===== config.mk =====
export PLATFORM = asap7
export DESIGN_NAME = slurm_cpu_execute_hs
export DESIGN_NICKNAME = d
export VERILOG_FILES = /design/src/rtl/slurm_cpu_execute_hs_pkg.sv /design/src/rtl/slurm_cpu_bus_fsm.sv /design/src/rtl/slurm_cpu_execute_hs.sv
export SDC_FILE = /design/constraint.sdc
export NUM_CORES = 1
export LEC_CHECK = 0
export ABC_CLOCK_PERIOD_IN_PS = 530
export BUFFER_PORTS_ARGS = -buffer_cell BUFx4_ASAP7_75t_R
export CAP_MARGIN = 20
export CORE_MARGIN = 1
export CORE_UTILIZATION = 40
export CORNER = BC
export CTS_BUF_LIST = BUFx2_ASAP7_75t_R BUFx4_ASAP7_75t_R BUFx8_ASAP7_75t_R
export CTS_CLUSTER_DIAMETER = 8
export DETAILED_ROUTE_END_ITERATION = 8
export GPL_TIMING_DRIVEN = 1
export PLACE_DENSITY_LB_ADDON = 0.3
export SLEW_MARGIN = 20
export SYNTH_ARGS = -nofsm -noshare
export SYNTH_HDL_FRONTEND = slang
export SYNTH_HIERARCHICAL = 1
export SYNTH_MINIMUM_KEEP_SIZE = 0
export SYNTH_SLANG_ARGS = --single-unit

===== constraint.sdc =====
# times in ps, capacitances in fF
create_clock -name CLK -period 530 [get_ports CLK]
set_input_delay 79.5 -clock CLK [delete_from_list [all_inputs] [get_ports CLK]]
set_output_delay 79.5 -clock CLK [all_outputs]
set_load 5 [all_outputs]

===== src/rtl/slurm_cpu_execute_hs_pkg.sv =====
// Shared decode package for the execute stage: instruction classes, decode
// helpers, bus FSM state encoding and ALU opcode width.
package slurm_cpu_execute_hs_pkg;

  localparam int unsigned ALU_OP_BITS   = 5;
  localparam int unsigned ALU_OP_LSB    = 7;
  localparam int unsigned INSTR_BITS    = 16;
  localparam int unsigned WAIT_CNT_BITS = 8;

  typedef enum logic {
    ST_IDLE = 1'b0,
    ST_WAIT = 1'b1
  } bus_state_t;

  // Instruction classes live in the top nibble; the low 12 bits are operand fields.
  localparam logic [INSTR_BITS-1:0] INS_ALU_SINGLE = 16'b0001_????_????_????;
  localparam logic [INSTR_BITS-1:0] INS_ALU_REG    = 16'b0010_????_????_????;
  localparam logic [INSTR_BITS-1:0] INS_ALU_IMM    = 16'b0011_????_????_????;
  localparam logic [INSTR_BITS-1:0] INS_BRANCH     = 16'b0100_????_????_????;
  localparam logic [INSTR_BITS-1:0] INS_RET        = 16'b0101_????_????_????;
  localparam logic [INSTR_BITS-1:0] INS_IRET       = 16'b0110_????_????_????;
  localparam logic [INSTR_BITS-1:0] INS_LOAD       = 16'b0111_????_????_????;
  localparam logic [INSTR_BITS-1:0] INS_STORE      = 16'b1000_????_????_????;
  localparam logic [INSTR_BITS-1:0] INS_PEEK       = 16'b1001_????_????_????;
  localparam logic [INSTR_BITS-1:0] INS_POKE       = 16'b1010_????_????_????;
  localparam logic [INSTR_BITS-1:0] INS_INT_EN     = 16'b1011_????_????_????;
  localparam logic [INSTR_BITS-1:0] INS_INT_DIS    = 16'b1100_????_????_????;

  // Branch condition codes in instruction[2:0].
  localparam logic [2:0] COND_ALWAYS = 3'd0;
  localparam logic [2:0] COND_Z      = 3'd1;
  localparam logic [2:0] COND_NZ     = 3'd2;
  localparam logic [2:0] COND_C      = 3'd3;
  localparam logic [2:0] COND_NC     = 3'd4;
  localparam logic [2:0] COND_S      = 3'd5;
  localparam logic [2:0] COND_NS     = 3'd6;

  typedef struct packed {
    logic is_alu;
    logic alu_imm;
    logic is_branch;
    logic is_ret;
    logic is_mem;
    logic mem_wr;
    logic mem_port;
    logic int_on;
    logic int_off;
  } ins_dec_t;

  function automatic ins_dec_t ins_decode(input logic [INSTR_BITS-1:0] ins);
    ins_dec_t d;
    d = '0;
    casez (ins)
      INS_ALU_SINGLE: d.is_alu = 1'b1;
      INS_ALU_REG:    d.is_alu = 1'b1;
      INS_ALU_IMM:    begin d.is_alu = 1'b1; d.alu_imm = 1'b1; end
      INS_BRANCH:     d.is_branch = 1'b1;
      INS_RET:        d.is_ret = 1'b1;
      INS_IRET:       d.is_ret = 1'b1;
      INS_LOAD:       d.is_mem = 1'b1;
      INS_STORE:      begin d.is_mem = 1'b1; d.mem_wr = 1'b1; end
      INS_PEEK:       begin d.is_mem = 1'b1; d.mem_port = 1'b1; end
      INS_POKE:       begin d.is_mem = 1'b1; d.mem_port = 1'b1; d.mem_wr = 1'b1; end
      INS_INT_EN:     d.int_on = 1'b1;
      INS_INT_DIS:    d.int_off = 1'b1;
      default:        d = '0;
    endcase
    return d;
  endfunction

  function automatic logic branch_taken(input logic [2:0] cond, input logic z,
                                        input logic c, input logic s);
    logic t;
    case (cond)
      COND_ALWAYS: t = 1'b1;
      COND_Z:      t = z;
      COND_NZ:     t = ~z;
      COND_C:      t = c;
      COND_NC:     t = ~c;
      COND_S:      t = s;
      COND_NS:     t = ~s;
      default:     t = 1'b0;
    endcase
    return t;
  endfunction

  function automatic logic [ALU_OP_BITS-1:0] alu_op(input logic [INSTR_BITS-1:0] ins);
    return ins[ALU_OP_LSB +: ALU_OP_BITS];
  endfunction

endpackage


===== src/rtl/slurm_cpu_bus_fsm.sv =====
// Memory/port bus handshake: request registers, wait counter and timeout.
module slurm_cpu_bus_fsm
  import slurm_cpu_execute_hs_pkg::*;
#(
  parameter int unsigned BITS         = 16,
  parameter int unsigned ADDRESS_BITS = 16,
  parameter int unsigned MAX_WAIT     = 15
) (
  input  logic                    CLK,
  input  logic                    RST,
  input  logic                    start,
  input  logic                    start_wr,
  input  logic                    start_port,
  input  logic [ADDRESS_BITS-1:0] start_addr,
  input  logic [BITS-1:0]         start_wdata,
  input  logic                    bus_ack,
  input  logic [BITS-1:0]         bus_rdata,
  output logic                    bus_req,
  output logic                    bus_is_port,
  output logic                    bus_wr,
  output logic [ADDRESS_BITS-1:0] bus_addr,
  output logic [BITS-1:0]         bus_wdata,
  output logic [BITS-1:0]         load_data,
  output logic                    load_data_valid,
  output logic                    bus_error,
  output logic                    stall
);

  // Counter value seen in the last permitted WAIT cycle.
  localparam logic [WAIT_CNT_BITS-1:0] LAST_WAIT = WAIT_CNT_BITS'(MAX_WAIT - 1);

  bus_state_t               state;
  logic [WAIT_CNT_BITS-1:0] wait_cnt;

  assign stall = (state == ST_WAIT);

  // Request capture in IDLE, hold until ack or timeout in WAIT.
  always_ff @(posedge CLK or posedge RST) begin
    if (RST) begin
      state           <= ST_IDLE;
      wait_cnt        <= '0;
      bus_req         <= 1'b0;
      bus_is_port     <= 1'b0;
      bus_wr          <= 1'b0;
      bus_addr        <= '0;
      bus_wdata       <= '0;
      load_data       <= '0;
      load_data_valid <= 1'b0;
      bus_error       <= 1'b0;
    end else begin
      load_data_valid <= 1'b0;
      bus_error       <= 1'b0;
      case (state)
        ST_IDLE: begin
          if (start) begin
            bus_req     <= 1'b1;
            bus_is_port <= start_port;
            bus_wr      <= start_wr;
            bus_addr    <= start_addr;
            bus_wdata   <= start_wr ? start_wdata : '0;
            wait_cnt    <= '0;
            state       <= ST_WAIT;
          end
        end
        ST_WAIT: begin
          if (bus_ack) begin
            bus_req <= 1'b0;
            state   <= ST_IDLE;
            if (!bus_wr) begin
              load_data       <= bus_rdata;
              load_data_valid <= 1'b1;
            end
          end else if (wait_cnt == LAST_WAIT) begin
            bus_req   <= 1'b0;
            bus_error <= 1'b1;
            state     <= ST_IDLE;
          end else begin
            wait_cnt <= wait_cnt + WAIT_CNT_BITS'(1);
          end
        end
        default: state <= ST_IDLE;
      endcase
    end
  end

endmodule


===== src/rtl/slurm_cpu_execute_hs.sv =====
// Execute stage: ALU operand registers, branch resolution, interrupt enable
// and the handshaked memory/port bus.
module slurm_cpu_execute_hs
  import slurm_cpu_execute_hs_pkg::*;
#(
  parameter int unsigned BITS         = 16,
  parameter int unsigned ADDRESS_BITS = 16,
  parameter int unsigned MAX_WAIT     = 15
) (
  input  logic                    CLK,
  input  logic                    RST,
  input  logic [BITS-1:0]         instruction,
  input  logic                    is_executing,
  input  logic                    Z,
  input  logic                    C,
  input  logic                    S,
  input  logic [BITS-1:0]         regA,
  input  logic [BITS-1:0]         regB,
  input  logic [BITS-1:0]         imm_reg,
  output logic                    bus_req,
  output logic                    bus_is_port,
  output logic                    bus_wr,
  output logic [ADDRESS_BITS-1:0] bus_addr,
  output logic [BITS-1:0]         bus_wdata,
  input  logic                    bus_ack,
  input  logic [BITS-1:0]         bus_rdata,
  output logic [BITS-1:0]         load_data,
  output logic                    load_data_valid,
  output logic                    bus_error,
  output logic                    stall,
  output logic [ALU_OP_BITS-1:0]  aluOp,
  output logic [BITS-1:0]         aluA,
  output logic [BITS-1:0]         aluB,
  output logic                    load_pc,
  output logic [ADDRESS_BITS-1:0] new_pc,
  output logic                    int_en
);

  ins_dec_t                dec;
  logic                    advance;
  logic [ADDRESS_BITS-1:0] mem_addr;

  assign dec      = ins_decode(instruction[INSTR_BITS-1:0]);
  assign advance  = is_executing && !stall;
  assign mem_addr = ADDRESS_BITS'(regB + imm_reg);

  // ALU operand/opcode registers advance only with the pipeline.
  always_ff @(posedge CLK or posedge RST) begin
    if (RST) begin
      aluOp <= '0;
      aluA  <= '0;
      aluB  <= '0;
    end else if (advance) begin
      aluA  <= regA;
      aluB  <= dec.alu_imm ? imm_reg : regB;
      aluOp <= dec.is_alu ? alu_op(instruction[INSTR_BITS-1:0]) : '0;
    end
  end

  // Interrupt enable flag, changed only by an advancing enable/disable.
  always_ff @(posedge CLK or posedge RST) begin
    if (RST) begin
      int_en <= 1'b0;
    end else if (advance) begin
      if (dec.int_on) begin
        int_en <= 1'b1;
      end else if (dec.int_off) begin
        int_en <= 1'b0;
      end
    end
  end

  // Branch/return resolution, combinational so fetch can redirect this cycle.
  always_comb begin
    load_pc = 1'b0;
    new_pc  = ADDRESS_BITS'(regA + imm_reg);
    if (dec.is_ret) begin
      new_pc = ADDRESS_BITS'(regA);
    end
    if (advance && (dec.is_ret ||
        (dec.is_branch && branch_taken(instruction[2:0], Z, C, S)))) begin
      load_pc = 1'b1;
    end
  end

  slurm_cpu_bus_fsm #(
    .BITS         (BITS),
    .ADDRESS_BITS (ADDRESS_BITS),
    .MAX_WAIT     (MAX_WAIT)
  ) u_bus_fsm (
    .CLK             (CLK),
    .RST             (RST),
    .start           (is_executing && dec.is_mem),
    .start_wr        (dec.mem_wr),
    .start_port      (dec.mem_port),
    .start_addr      (mem_addr),
    .start_wdata     (regA),
    .bus_ack         (bus_ack),
    .bus_rdata       (bus_rdata),
    .bus_req         (bus_req),
    .bus_is_port     (bus_is_port),
    .bus_wr          (bus_wr),
    .bus_addr        (bus_addr),
    .bus_wdata       (bus_wdata),
    .load_data       (load_data),
    .load_data_valid (load_data_valid),
    .bus_error       (bus_error),
    .stall           (stall)
  );

endmodule


* Word level (Yosys, flattened, before mapping) *
Index checks and enable logic that the tools add are counted.

word-level totals
  input bits = 87
  output and inout bits = 109
  bits in registers = 100

cells by class
  muxes and demuxes = 35
  equal/unequal tests = 23
  reduce and logical (&&, ||, !) cells = 18
  bitwise gates (word level) = 5
  add/sub/neg operators = 3

operator list
  cell                 count
  $mux 16              3
  $add 16x16->16       2
  $mux 1               24
  $mux 8               3
  $eq 4x4->1 const B   5
  $eq 4x3->1 const B   4
  $pmux 8 s2           1
  $eq 3x3->1 const B   3
  $add 8x1->8 const B  1
  $eq 4x2->1 const B   2
  $eq 8x4->1 const B   1
  $pmux 1 s7           1
  $eq 3x2->1 const B   2
  $reduce_and 2->1     3
  $reduce_and 3->1     2
  $reduce_or 2->1      3
  $mux 5               1
  $not 1->1            5
  $eq 4x1->1 const B   1
  $logic_and 1x1->1    4
  $ne 2x2->1 const B   2
  $pmux 1 s2           2
  $reduce_or 4->1      1
  $eq 3x1->1 const B   1
  7 further kinds      7

* Depth between registers and ports, before layout *
Gate-level depths: netlist of the first run.

  word-level depth = 6
  gate-level depth with buffers = 11

* Modules after synthesis *
The synthesis of the first run kept the hierarchy.

modules (own cells, without submodules)
  module                area an instance (um^2)  cells each  seq. area each (um^2)  instances
  slurm_cpu_execute_hs  61.717                   501         14.405                 1
  slurm_cpu_bus_fsm     41.188                   286         23.503                 1

* Worst setup path before layout of the first run *
Ideal clock, no wire load.

  path kind = in2out
  start point = input regA[0]
  end point = output new_pc[14]
  arrival = 260.4 ps
  path buffers = 0
  path slack = 190.1 ps
  stages on the path = 9
  cell sequence = AND2x2 FAx1 INVx1 MAJx2 AO211x2 NAND2x2 OA21x2 AO221x1 OR5x1

on the way
  cells in the longest elaborated chain, start to end = 2

RTL lines
  item             line                        text
  start, declared  slurm_cpu_execute_hs.sv:17  input logic [BITS-1:0] regA,
  $add 16x16->16   slurm_cpu_execute_hs.sv:76  new_pc = ADDRESS_BITS'(regA + imm_reg);
  $mux 16          slurm_cpu_execute_hs.sv:77  if (dec.is_ret) begin
  end, declared    slurm_cpu_execute_hs.sv:35  output logic [ADDRESS_BITS-1:0] new_pc,

Every way passes these cells.

* Worst setup path after layout of the first run *
Same ends and word-level chain as after synthesis.

==> impl_summary.txt, run 1 <==
----------------------------------------------------
[Run status]
  Status ... finished clean

[Floorplanning]
  Horizontal die dimension ... roughly 18 um
  Number of placement rows ... 59
  Initial standard-cell utilization of the core ... around two fifths
  Height of the die ... roughly 18 um
  Top Ports ... around 200
  Total Die Area ... 325 um^2
  Std-Cell Core Area ... approximately 250 um^2

[Routing]
  Total number of vias ... approximately 8000
  Antenna-violating nets left ... 0
  Drt pass-1 iters ... 6
  Number of vias per cell ... around 6.7
  Routed wire length ... between 2000 and 2500 um
  M4 Routed Length ... 270 um
  Routed length per instance ... about 2.1 um
  Remaining design rule violation count ... 0
  Highest routing layer actually used ... M5
  Number of DRC markers in iteration 0 ... about 210
  M3 layer wire length in the routed design ... 1170 um
  Wire length on M2 ... around 900 um

[Worst setup path]
  CP Class ... input pin to output port
  Largest fanout on the critical path ... 5
  Minimum setup slack among reg-to-reg paths ... between 200 and 250 ps
  Critical Path End Type ... output port
  Critical path data arrival time ... between 300 and 400 ps
  Critical path data required time ... approximately 450 ps
  Startpoint type of the worst setup path ... input pin

[Timing]
  Clk_skew ... between 4 and 5 ps
  Worst slew pin tran ... 212 ps
  Max_slew headroom ... 33.8%
  Final Cycle Share ... 72.2%
  Count of pins over their slew limit ... 0
  Final Hold Violating Endpoints ... 0
  Endpoints failing setup ... 0
  Setup TNS ... 0 ps
  Unrepaired setup endpoints after global routing ... false
  Worst-case hold slack ... between 30 and 40 ps
  Final period demand of the worst path ... between 300 and 400 ps
  Achievable frequency ... around 2600 MHz
  Setup slack after layout ... roughly 150 ps

[Run]
  Number of maximum-capacitance violations ... 0

[Layout]
  Antenna diode count ... 0
  Number of filler cells placed in the layout ... about 1400
  Total non-filler cell area in the finished layout ... between 100 and 150 um^2
  Nets ... 1135
  Final cell utilization of the core ... 50.9%
  Area grow syn2layout ... 25.8%
  Share of cells above drive strength 1 ... 45.7%

[GRT]
  Aggregate global-route resource usage ... a little under a tenth
  Via count of the first global-routing pass ... about 7100
  Maximum number of pins on one net before global-route repair ... 63
  Wire length of the first global-routing pass ... around 3700 um
  Total global routing overflow ... 0

[Synthesis]
  Netlist area before placement ... roughly 100 um^2
  Number of unique standard cell types used by synthesis ... 47
  Share of flip-flops with an asynchronous set or reset ... between 90% and 100%
  Mapped Cells ... ~790
  Post-synthesis area per instance ... ~0.13 um^2
  Sequential-to-total area share from yosys stat ... 36.8%
  Register bit count reported by yosys ... 100
  Synth warn ... 33
  Ys flop type ... DFFASRHQNx1_ASAP7_75t_R

[Power]
  Internal power consumption ... 0.000635 W
  Clock network fraction of total power ... 16.2%
  Maximum ir drop on the vdd rail ... between 4 and 5 mV
  Seq pwr share ... between 30% and 40%
  Gate power share ... about half
  Power per cell area ... between 8000 and 9000 nW/um^2
  P_sw ... between 0.0004 and 0.0005 W
  Proportion of total power due to net switching ... 40.0%
  Cell leakage power ... 75.3 nW

[Placement]
  Placement Setup Slack ... around 150 ps
  Buffers on Ports ... between 150 and 200
  Routability Congestion ... 0.554
  Placed Area ... 126 um^2
  Final HPWL from detailed placement ... around 1900 um

[CTS]
  TritonCTS clock tree ... done
  Number of clock sinks seen by CTS ... 100
  H-tree Lvls ... 3
  Clock Latency Late Sink ... 52 ps
  CTS-repair resized insts ... 0
  Cts bufs inserted ... 9
  Total of hold buffers inserted after clock tree synthesis ... 0
  CTS max path bufs ... 2
  Clock input transition at the sequential cells of the worst setup and hold paths ... 26 ps
  Setup repair bufs after CTS ... 0
  Buffer cell driving the clock tree root ... BUFx4_ASAP7_75t_R

[Min path]
  Min-delay worst type ... flip-flop to flip-flop

----------------------------------------------------
worst max-delay path, stage by stage:
cell	delay [ps]
BUFx4_ASAP7_75t_R	18
AND2x2_ASAP7_75t_R	17
FAx1_ASAP7_75t_R	18
INVx1_ASAP7_75t_R	12
MAJx2_ASAP7_75t_R	20
AO211x2_ASAP7_75t_R	25
NAND2x2_ASAP7_75t_R	11
OA21x2_ASAP7_75t_R	21
AO221x1_ASAP7_75t_R	21
OR5x1_ASAP7_75t_R	34
BUFx4_ASAP7_75t_R	24
path summary, 6_finish.rpt:
check,from,to,depth (start not counted)
min reg2reg,aluB[6]$_DFFE_PP0P_,aluB[6]$_DFFE_PP0P_,1
min in group asynchronous,RST,u_bus_fsm/bus_addr[0]$_DFFE_PP0P_,3
max,regA[0],new_pc[14],11
max reg2reg,u_bus_fsm/stall$_DFF_PP0_,aluA[1]$_DFFE_PP0P_,5
min,aluB[6]$_DFFE_PP0P_,aluB[6]$_DFFE_PP0P_,1
max in group asynchronous,RST,u_bus_fsm/load_data[0]$_DFFE_PP0P_,4
cell usage in the layout, fill, tap and decap left out, drive strengths merged, types with 2 or more instances in the layout:
master     instances
AND2              30
AND3              44
AND4               9
AND5               2
AO21              55
AO211              2
AO22               7
AO221              7
AOI21             22
AOI211             3
AOI22              2
BUF              204
CKINVDC            4
DFFASRHQN        100
FA                 2
INV              139
MAJ               20
NAND2             35
NOR2              14
NOR3               2
OA21              67
OA211             29
OAI21              9
OAI22              2
OR2               52
OR3               20
OR4                4
TIEHI            100
XNOR2             26
XOR2              33
metal layers:
| metal | vias to the layer above | GRT usage, % |
|---|---|---|
| M1 | 2992 | - |
| M6 | 0 | 0 |
| M4 | 113 | 3.99 |
| M5 | 0 | 2.38 |
| M3 | 421 | 17.6 |
| M7 | - | 0 |
| M2 | 4257 | 20.5 |
Yosys cell counts (3+ instances only):
cell	number	area share [%]
DFFASRHQNx1_ASAP7_75t_R	100	37
XNOR2x2_ASAP7_75t_R	24	3.7
BUFx3_ASAP7_75t_R	9	0.77
OA211x2_ASAP7_75t_R	29	3.3
OR4x1_ASAP7_75t_R	4	0.40
NOR2x1_ASAP7_75t_R	14	1.2
AND2x2_ASAP7_75t_R	30	2.6
BUFx6f_ASAP7_75t_R	6	0.85
OR2x2_ASAP7_75t_R	50	4.3
NAND2x1_ASAP7_75t_R	34	2.9
AO21x1_ASAP7_75t_R	54	4.6
AOI211x1_ASAP7_75t_R	3	0.51
XOR2x2_ASAP7_75t_R	33	5.1
OA21x2_ASAP7_75t_R	67	6.6
AND4x1_ASAP7_75t_R	9	0.89
AO221x1_ASAP7_75t_R	5	0.71
OAI21x1_ASAP7_75t_R	9	1.0
AO22x1_ASAP7_75t_R	7	0.89
AND3x1_ASAP7_75t_R	44	3.7
AOI21x1_ASAP7_75t_R	22	2.5
MAJx2_ASAP7_75t_R	20	2.6
BUFx4f_ASAP7_75t_R	3	0.34
INVx1_ASAP7_75t_R	135	5.7
OR3x1_ASAP7_75t_R	18	1.5
BUFx2_ASAP7_75t_R	27	1.9
power groups by stage:
stage	Sequential (W)	Combinational [W]	Clock (W)
5_1_grt	0.000352	0.000560	0.000184
3_3_place_gp	0.000356	0.000538	0
4_1_cts	0.000349	0.000541	0.000174
6_report	0.000348	0.000539	0.000171
2_1_floorplan	0.000348	0.000388	0
3_5_place_dp	0.000356	0.000540	0
sequential cells by signal (all words and copies together), names as in the netlist:
name and count:
aluA 16, aluB 16, aluOp 5, int_en 1, u_bus_fsm/bus_addr 16, u_bus_fsm/bus_error 1
u_bus_fsm/bus_is_port 1, u_bus_fsm/bus_req 1, u_bus_fsm/bus_wdata 16, u_bus_fsm/bus_wr 1, u_bus_fsm/load_data 16, u_bus_fsm/load_data_valid 1
u_bus_fsm/stall 1, u_bus_fsm/wait_cnt 8
final cells by class:
type	instances	area, um^2	area share (%)
Clock inverter	7	1.59	1.23
Tie cell	100	4.37	3.38
Inverter	136	5.98	4.62
Sequential cell	100	37.9	29.3
Tap cell	118	3.44	2.66
Timing Repair Buffer	195	20.3	15.7
Clock buffer	9	0.919	0.709
Multi-Input combinational cell	504	55.0	42.5
through the flow:
stage / total power, W / instances
2_1_floorplan: 0.000736 / 885
3_3_place_gp: 0.000894 / 1151
3_5_place_dp: 0.000896 / 1151
4_1_cts: 0.00106 / 1167
5_1_grt: 0.00110 / 1169
6_report: 0.00106 / 1169
kinds of logic (layout without fill, tap and decap cells):
kind of cell	after synthesis	after routing	share of synthesized area (%)
xor gates and xnor gates	59	59	9.22
buffers and inverters	181	347	9.66
DFF	100	100	36.8
adders and majority gates	22	22	2.95
AOI/OAI and AO/OA	209	209	22.2
and+or+nand+nor	214	214	19.0
other	2	100	0.0850
Note: power is estimated with default switching activity, not from simulation.
==> inputs of run 2 (changes only) <==
Settings changed: ABC_CLOCK_PERIOD_IN_PS 530 to 330.
Clock period 530 ps to 330 ps, I/O delays scaled along.
==> run 2 against run 1 <==
Effect of this change: cell area rose by 0.30%; critical endpoint unchanged; largest power group unchanged; setup slack got worse by 140 ps; global-route usage hardly changed; die area unchanged.
==> impl_summary.txt, run 2 (synthesis results as in run 1) <==
----------------------------------------------------
[Timing]
  Final Cycle Share ... a little over nine tenths
  Unrepaired setup endpoints after global routing ... false (unchanged)
  Worst slew pin tran ... 131 ps (was 212 ps)
  Final period demand of the worst path ... approximately 320 ps
  Count of pins over their slew limit ... 0 (unchanged)
  Final Hold Violating Endpoints ... 0 (unchanged)
  Setup TNS ... 0 ps (unchanged)
  Setup slack after layout ... 9.00 ps (was 147 ps)
  Max_slew headroom ... 59.0% (was 33.8%)
  Endpoints failing setup ... 0 (unchanged)
  Achievable frequency ... 3120 MHz
  Clk_skew ... 4.60 ps (was 4.34 ps)

[Layout]
  Top library cells by usage in the layout, fill and taps aside ... BUFx4_ASAP7_75t_R (200), INVx1_ASAP7_75t_R (134), DFFASRHQNx1_ASAP7_75t_R (100), TIEHIx1_ASAP7_75t_R (100), OA21x2_ASAP7_75t_R (67) (unchanged)
  Share of cells above drive strength 1 ... 45.9% (was 45.7%)
  Nets ... 1140 (was 1135)
  Most frequent standard cell in the layout excluding fill and tap cells ... BUFx4_ASAP7_75t_R (unchanged)
  Antenna diode count ... 0 (unchanged)
  Final cell utilization of the core ... 51.0% (was 50.9%)
  Area grow syn2layout ... 26.2% (was 25.8%)

[Worst setup path]
  Minimum setup slack among reg-to-reg paths ... 77 ps (was 212 ps)
  Worst R2R Path Depth ... 7 (was 5)
  Master of the slowest instance on the critical path ... OR5x1_ASAP7_75t_R (unchanged)
  Combined buffer and inverter count along the critical path ... 3 (unchanged)
  CP Class ... input pin to output port (unchanged)
  Critical R2R Capture ... aluA[12]$_DFFE_PP0P_ (was aluA[1]$_DFFE_PP0P_)
  Cell breakdown of the critical path ... BUFx4 -> AND2x2 -> FAx1 -> INVx1 -> MAJx2 -> AO211x2 -> NAND2x2 -> OA21x2 -> AO221x1 -> OR5x1 -> BUFx4 (unchanged)
  Critical Path End Type ... output port (unchanged)
  Worst setup path endpoint ... new_pc[14] (unchanged)
  Critical path data required time ... 281 ps (was 451 ps)
  Startpoint type of the worst setup path ... input pin (unchanged)
  Critical path data arrival time ... 272 ps (was 303 ps)
  Largest fanout on the critical path ... 5 (unchanged)
  Delay contributed by the slowest stage of the critical path ... 34 ps (about the same)
  Launch instance of the worst register-to-register path ... u_bus_fsm/stall$_DFF_PP0_ (unchanged)
  Crit path launch ... regA[0] (unchanged)
  Most prevalent standard cell on the critical path ... BUFx4_ASAP7_75t_R (unchanged)
  Family with the most delay on the worst path ... compound AO/OA/AOI/OAI gates (unchanged)
  Cell count along the critical path ... 11 (unchanged)

[Min path]
  Depth of the worst hold-timing path ... 2 (was 1)
  Min-delay worst type ... input pin to flip-flop (was flip-flop to flip-flop)

[Floorplanning]
  Initial standard-cell utilization of the core ... 40.4% (unchanged)
  Total Die Area ... 325 um^2 (unchanged)
  Horizontal die dimension ... 18.0 um (unchanged)
  Height of the die ... 18.0 um (unchanged)
  Std-Cell Core Area ... 255 um^2 (unchanged)
  Top Ports ... 196 (unchanged)
  Number of placement rows ... 59 (unchanged)

[GRT]
  Via count of the first global-routing pass ... 7241 (was 7146)
  Maximum number of pins on one net before global-route repair ... 37 (was 63)
  Wire length of the first global-routing pass ... 3760 um (was 3750 um)
  Aggregate global-route resource usage ... 9.08% (was 9.04%)
  Total global routing overflow ... 0 (unchanged)

[CTS]
  Clock Latency Late Sink ... 53 ps (was 52 ps)
  TritonCTS clock tree ... done (unchanged)
  Number of clock sinks seen by CTS ... 100 (unchanged)
  Setup repair bufs after CTS ... 0 (unchanged)
  Clock input transition at the sequential cells of the worst setup and hold paths ... 26 ps (about the same)
  Total of hold buffers inserted after clock tree synthesis ... 0 (unchanged)
  CTS max path bufs ... 2 (unchanged)
  CTS-repair resized insts ... 0 (unchanged)
  Cts bufs inserted ... 9 (unchanged)
  Buffer cell driving the clock tree root ... BUFx4_ASAP7_75t_R (unchanged)
  H-tree Lvls ... 3 (unchanged)

[Routing]
  Number of DRC markers in iteration 0 ... 231 (was 211)
  Routed wire length ... 2450 um (was 2430 um)
  Routed length per instance ... 2.09 um (was 2.08 um)
  Number of vias per cell ... 6.70 (was 6.66)
  Drt pass-1 iters ... 4 (was 6)
  Remaining design rule violation count ... 0 (unchanged)
  Total number of vias ... 7863 (was 7783)
  Antenna-violating nets left ... 0 (unchanged)

[Placement]
  Placement Setup Slack ... 10.3 ps (was 148 ps)
  Final HPWL from detailed placement ... 1930 um (was 1900 um)
  Buffers on Ports ... 191 (unchanged)
  Routability Congestion ... 0.557 (was 0.554)

[Power]
  Gate power share ... 50.5% (was 50.9%)
  Maximum ir drop on the vdd rail ... 6.53 mV (was 4.00 mV)
  Power per cell area ... 13200 nW/um^2 (was 8180 nW/um^2)
  Proportion of total power due to net switching ... 40.3% (was 40.0%)
  P_sw ... 0.000692 W (was 0.000423 W)
  Cell leakage power ... 75.9 nW (was 75.3 nW)
  Seq pwr share ... 32.5% (was 32.9%)
  Internal power consumption ... 0.00103 W (was 0.000635 W)
  Clock network fraction of total power ... 17.0% (was 16.2%)

[Run]
  Number of maximum-capacitance violations ... 0 (unchanged)

[Run status]
  Status ... finished clean (unchanged)

----------------------------------------------------
==> run 2: worst min path at each step <==
stage                      endpoint                 start  slack (ps)
6_report       aluOp[1]$_DFFE_PP0P_        instruction[8]          12
2_1_floorplan   aluB[3]$_DFFE_PP0P_   aluB[3]$_DFFE_PP0P_          38
5_1_grt        aluOp[1]$_DFFE_PP0P_        instruction[8]           7
3_3_place_gp    aluB[6]$_DFFE_PP0P_   aluB[6]$_DFFE_PP0P_          39
4_1_cts        aluOp[1]$_DFFE_PP0P_        instruction[8]           9
3_5_place_dp   aluB[15]$_DFFE_PP0P_  aluB[15]$_DFFE_PP0P_          39
==> run 2: metrics by stage <==
stage | hold slack (ps) | instances | total power, W | area [um^2]
final | 11.6 | 1174 | 0.00172 | 130
after global routing | 6.80 | 1174 | 0.00178 | 130
after global placement | 39.1 | 1158 | 0.00144 | 127
after CTS | 8.72 | 1174 | 0.00173 | 130
after detailed placement | 39.4 | 1158 | 0.00144 | 127
after floorplan | 38.0 | 885 | 0.00118 | 107
==> run 2: worst reg2reg max path, delay by kind of cell, from the launching register on <==
family	cells	stage delay, ps
compound gates	1	25
buf+inv	5	119
flops	1	43
simple gates	1	53
==> run 2: power groups by stage <==
stage	Clock (W)	Combinational, W	Sequential [W]
3_3_place_gp	0	0.000869	0.000570
3_5_place_dp	0	0.000872	0.000570
4_1_cts	0.000296	0.000875	0.000559
5_1_grt	0.000312	0.000902	0.000563
6_report	0.000292	0.000868	0.000558
2_1_floorplan	0	0.000623	0.000559
==> run 2: per-layer routing <==
| metal | up-vias | global-route usage [%] | wire (um) |
|---|---|---|---|
| M6 | 0 | 0 | 0 |
| M1 | 2999 | - | - |
| M4 | 114 | 3.65 | 247 |
| M3 | 390 | 17.9 | 1180 |
| M2 | 4360 | 20.6 | 932 |
| M7 | - | 0 | 0 |
| M5 | 0 | 2.40 | 93 |
==> run 2: layout make-up <==
cell class,instances,area (um^2)
Sequential cell,100,37.9
Tap cell,118,3.44
Clock buffer,9,0.919
Timing Repair Buffer,200,20.5
Clock inverter,7,1.84
Multi-Input combinational cell,504,55.0
Fill cell,1385,125
Inverter,136,5.98
Tie cell,100,4.37
==> inputs of run 3 (changes only) <==
Settings changed: ABC_CLOCK_PERIOD_IN_PS 330 to 290, CORE_MARGIN 1 to 3.
Clock period 330 ps to 290 ps, I/O delays scaled along.
==> run 3 against run 2 <==
Effect of this change: worst hold slack worse by 6.3 ps; count of clock-buffer cells in the layout stayed put; routed wire length is 20% higher; clock skew is 1.0 ps higher; sequential cell count stayed put; cell area is 2.2% higher; register-to-register slack hardly changed; cell count is 2.6% higher; sequential power is 14% higher; sequential share of layout area is 0.62 points lower; core utilization is 2.0 points higher; critical path depth stayed put.
==> impl_summary.txt, run 3 (synthesis results as in run 1) <==
----------------------------------------------------
[Layout]
  Antenna diode count ... 0 (unchanged)
  Multi-input gate area ... 55.0 um^2 (about the same)
  Nets ... 1172 (was 1140)
  Layout Cells excl Fill ... 1204 (was 1174)
  Combined flip-flop and latch cell area ... 37.9 um^2 (unchanged)
  Area grow syn2layout ... 28.9% (was 26.2%)
  Number of filler cells placed in the layout ... 1403 (was 1385)
  Final cell utilization of the core ... 53.0% (was 51.0%)
  Most frequent standard cell in the layout excluding fill and tap cells ... BUFx4_ASAP7_75t_R (unchanged)
  Top library cells by usage in the layout, fill and taps aside ... BUFx4_ASAP7_75t_R (191), INVx1_ASAP7_75t_R (134), DFFASRHQNx1_ASAP7_75t_R (100), TIEHIx1_ASAP7_75t_R (100), OA21x2_ASAP7_75t_R (67) (was BUFx4_ASAP7_75t_R (200), INVx1_ASAP7_75t_R (134), DFFASRHQNx1_ASAP7_75t_R (100), TIEHIx1_ASAP7_75t_R (100), OA21x2_ASAP7_75t_R (67))
  Share of cells above drive strength 1 ... 47.5% (was 45.9%)

[Placement]
  Final HPWL from detailed placement ... 2440 um (was 1930 um)
  Buffers on Ports ... 191 (unchanged)
  Routability Congestion ... 0.572 (was 0.557)
  # placed instances ... 1185 (was 1158)

[Min path]
  Launch instance of the worst min-delay path ... instruction[10] (was instruction[8])
  Min-delay worst type ... input pin to flip-flop (unchanged)
  Depth of the worst hold-timing path ... 2 (unchanged)
  Hold Path End ... aluOp[3]$_DFFE_PP0P_ (was aluOp[1]$_DFFE_PP0P_)

[Routing]
  M4 Routed Length ... 388 um (was 247 um)
  Antenna-violating nets left ... 0 (unchanged)
  M3 layer wire length in the routed design ... 1340 um (was 1180 um)
  Total number of vias ... 7918 (was 7863)
  Remaining design rule violation count ... 0 (unchanged)
  Number of vias per cell ... 6.58 (was 6.70)
  Wire length on M2 ... 1030 um (was 932 um)
  Routed wire length ... 2940 um (was 2450 um)
  Number of DRC markers in iteration 0 ... 171 (was 231)
  Routed length per instance ... 2.44 um (was 2.09 um)
  Drt pass-1 iters ... 6 (was 4)

[CTS]
  Clock Latency Late Sink ... 53 ps (about the same)
  Buffer cell driving the clock tree root ... BUFx4_ASAP7_75t_R (unchanged)
  H-tree Lvls ... 3 (unchanged)
  CTS max path bufs ... 2 (unchanged)
  Clock input transition at the sequential cells of the worst setup and hold paths ... 27 ps (was 26 ps)
  Number of clock sinks seen by CTS ... 100 (unchanged)
  Cts bufs inserted ... 9 (unchanged)
  TritonCTS clock tree ... done (unchanged)

[Worst setup path]
  Critical path data arrival time ... 242 ps (was 272 ps)
  Largest fanout on the critical path ... 4 (was 5)
  Minimum setup slack among reg-to-reg paths ... 76 ps (was 77 ps)
  Cell breakdown of the critical path ... BUFx4f -> AND2x4 -> FAx1 -> INVx1 -> MAJx2 -> AO211x2 -> NAND2x2 -> OAI21x1 -> AND4x1 -> OR5x1 -> BUFx6f (was BUFx4 -> AND2x2 -> FAx1 -> INVx1 -> MAJx2 -> AO211x2 -> NAND2x2 -> OA21x2 -> AO221x1 -> OR5x1 -> BUFx4)
  Worst R2R Path Depth ... 5 (was 7)
  Startpoint type of the worst setup path ... input pin (unchanged)
  Launch instance of the worst register-to-register path ... u_bus_fsm/stall$_DFF_PP0_ (unchanged)
  Master of the slowest instance on the critical path ... OR5x1_ASAP7_75t_R (unchanged)
  Delay contributed by the slowest stage of the critical path ... 35 ps (was 34 ps)
  CP Class ... input pin to output port (unchanged)
  Critical path data required time ... 247 ps (was 281 ps)
  Critical R2R Capture ... aluOp[1]$_DFFE_PP0P_ (was aluA[12]$_DFFE_PP0P_)
  Critical Path End Type ... output port (unchanged)

[Floorplanning]
  Height of the die ... 22.0 um (was 18.0 um)
  Top Ports ... 196 (unchanged)
  Horizontal die dimension ... 22.0 um (was 18.0 um)
  Std-Cell Core Area ... 250 um^2 (was 255 um^2)
  Total Die Area ... 486 um^2 (was 325 um^2)
  Number of placement rows ... 58 (was 59)
  Initial standard-cell utilization of the core ... 41.1% (was 40.4%)

[Timing]
  Worst slew pin tran ... 109 ps (was 131 ps)
  Max_slew headroom ... 65.8% (was 59.0%)
  Unrepaired setup endpoints after global routing ... false (unchanged)
  Endpoints failing setup ... 0 (unchanged)
  Final period demand of the worst path ... between 200 and 300 ps
  Final Cycle Share ... between 90% and 100%
  Clk_skew ... 5.62 ps (was 4.60 ps)
  Count of pins over their slew limit ... 0 (unchanged)
  Achievable frequency ... around 3500 MHz
  Final Hold Violating Endpoints ... 0 (unchanged)

[Power]
  Maximum ir drop on the vdd rail ... 7.97 mV (was 6.53 mV)
  Power per cell area ... 14900 nW/um^2 (was 13200 nW/um^2)
  Cell leakage power ... 78.5 nW (was 75.9 nW)
  Tot Pwr ... 0.00198 W (was 0.00172 W)

[Run status]
  Status ... finished clean (unchanged)

[GRT]
  Via count of the first global-routing pass ... 7427 (was 7241)
  Wire length of the first global-routing pass ... 4290 um (was 3760 um)
  Aggregate global-route resource usage ... 7.15% (was 9.08%)
  Maximum number of pins on one net before global-route repair ... 39 (was 37)
  Total global routing overflow ... 0 (unchanged)

[Run]
  Number of maximum-capacitance violations ... 0 (unchanged)

----------------------------------------------------
-- run 3: changes by cell type in the layout (fill, tap and decap cells not counted), sizes merged --
cell,previous run,this run
CKINVDC,5,3
INV,138,140
BUF,209,241
-- run 3: routing by layer --
layer	track usage, %	vias to the layer above
M1	-	3064
M7	0	-
M3	13.6	412
M5	2.75	2
M4	4.47	121
M6	0	0
M2	14.3	4319
-- run 3: worst max-delay path: cells and delay by family --
| family | cells | cell delay, ps |
|---|---|---|
| AOI/OAI and AO/OA | 2 | 38 |
| and+or+nand+nor | 4 | 80 |
| adders and majority gates | 2 | 39 |
| buffers and inverters | 3 | 36 |
-- run 3: cell type report --
type                            count  area share (%)
Tap cell                          116            2.55
Timing Repair Buffer              232            17.8
Clock inverter                      7            1.15
Inverter                          136            4.51
Sequential cell                   100            28.6
Tie cell                          100            3.30
Multi-Input combinational cell    504            41.5
Clock buffer                        9           0.692
-- run 3: worst max path at each step --
stage / start / end / slack (ps) / cells after the start
5_1_grt: imm_reg[0] / new_pc[14] / 0.07 / 11
4_1_cts: regA[1] / new_pc[15] / 0.02 / 9
2_1_floorplan: regA[0] / new_pc[14] / 22 / 9
3_3_place_gp: regA[0] / new_pc[14] / -9 / 11
3_5_place_dp: regA[0] / new_pc[14] / -10 / 11
6_report: imm_reg[0] / new_pc[14] / 4 / 11
-- run 3: power by group --
group | total (W) | internal, W | switching, W
clock | 0.000324 | 0.000103 | 0.000221
sequential | 0.000636 | 0.000579 | 0.0000573
combinational | 0.00102 | 0.000498 | 0.000519
-- run 3: stage by stage --
step / cell area (um^2) / hold WS [ps] / setup TNS (ps) / setup WS, ps
after global routing: 133 / 0.513 / 0 / 0.0726
final: 133 / 5.24 / 0 / 4.49
after CTS: 132 / 3.18 / 0 / 0.0151
after detailed placement: 130 / 39.5 / -28.6 / -10.1
after global placement: 130 / 39.1 / -24.2 / -9.36
after floorplan: 107 / 38.0 / 0 / 22.1
-- run 3: repair_timing --
item / in CTS / in global routing
cloned: 0 / 0
gates resized for setup: 6 / 6
hold buffers: 0 / 0
pin swaps: 9 / 9
setup buffers: 2 / 1
endpoints found under the setup margin: 4 / 3
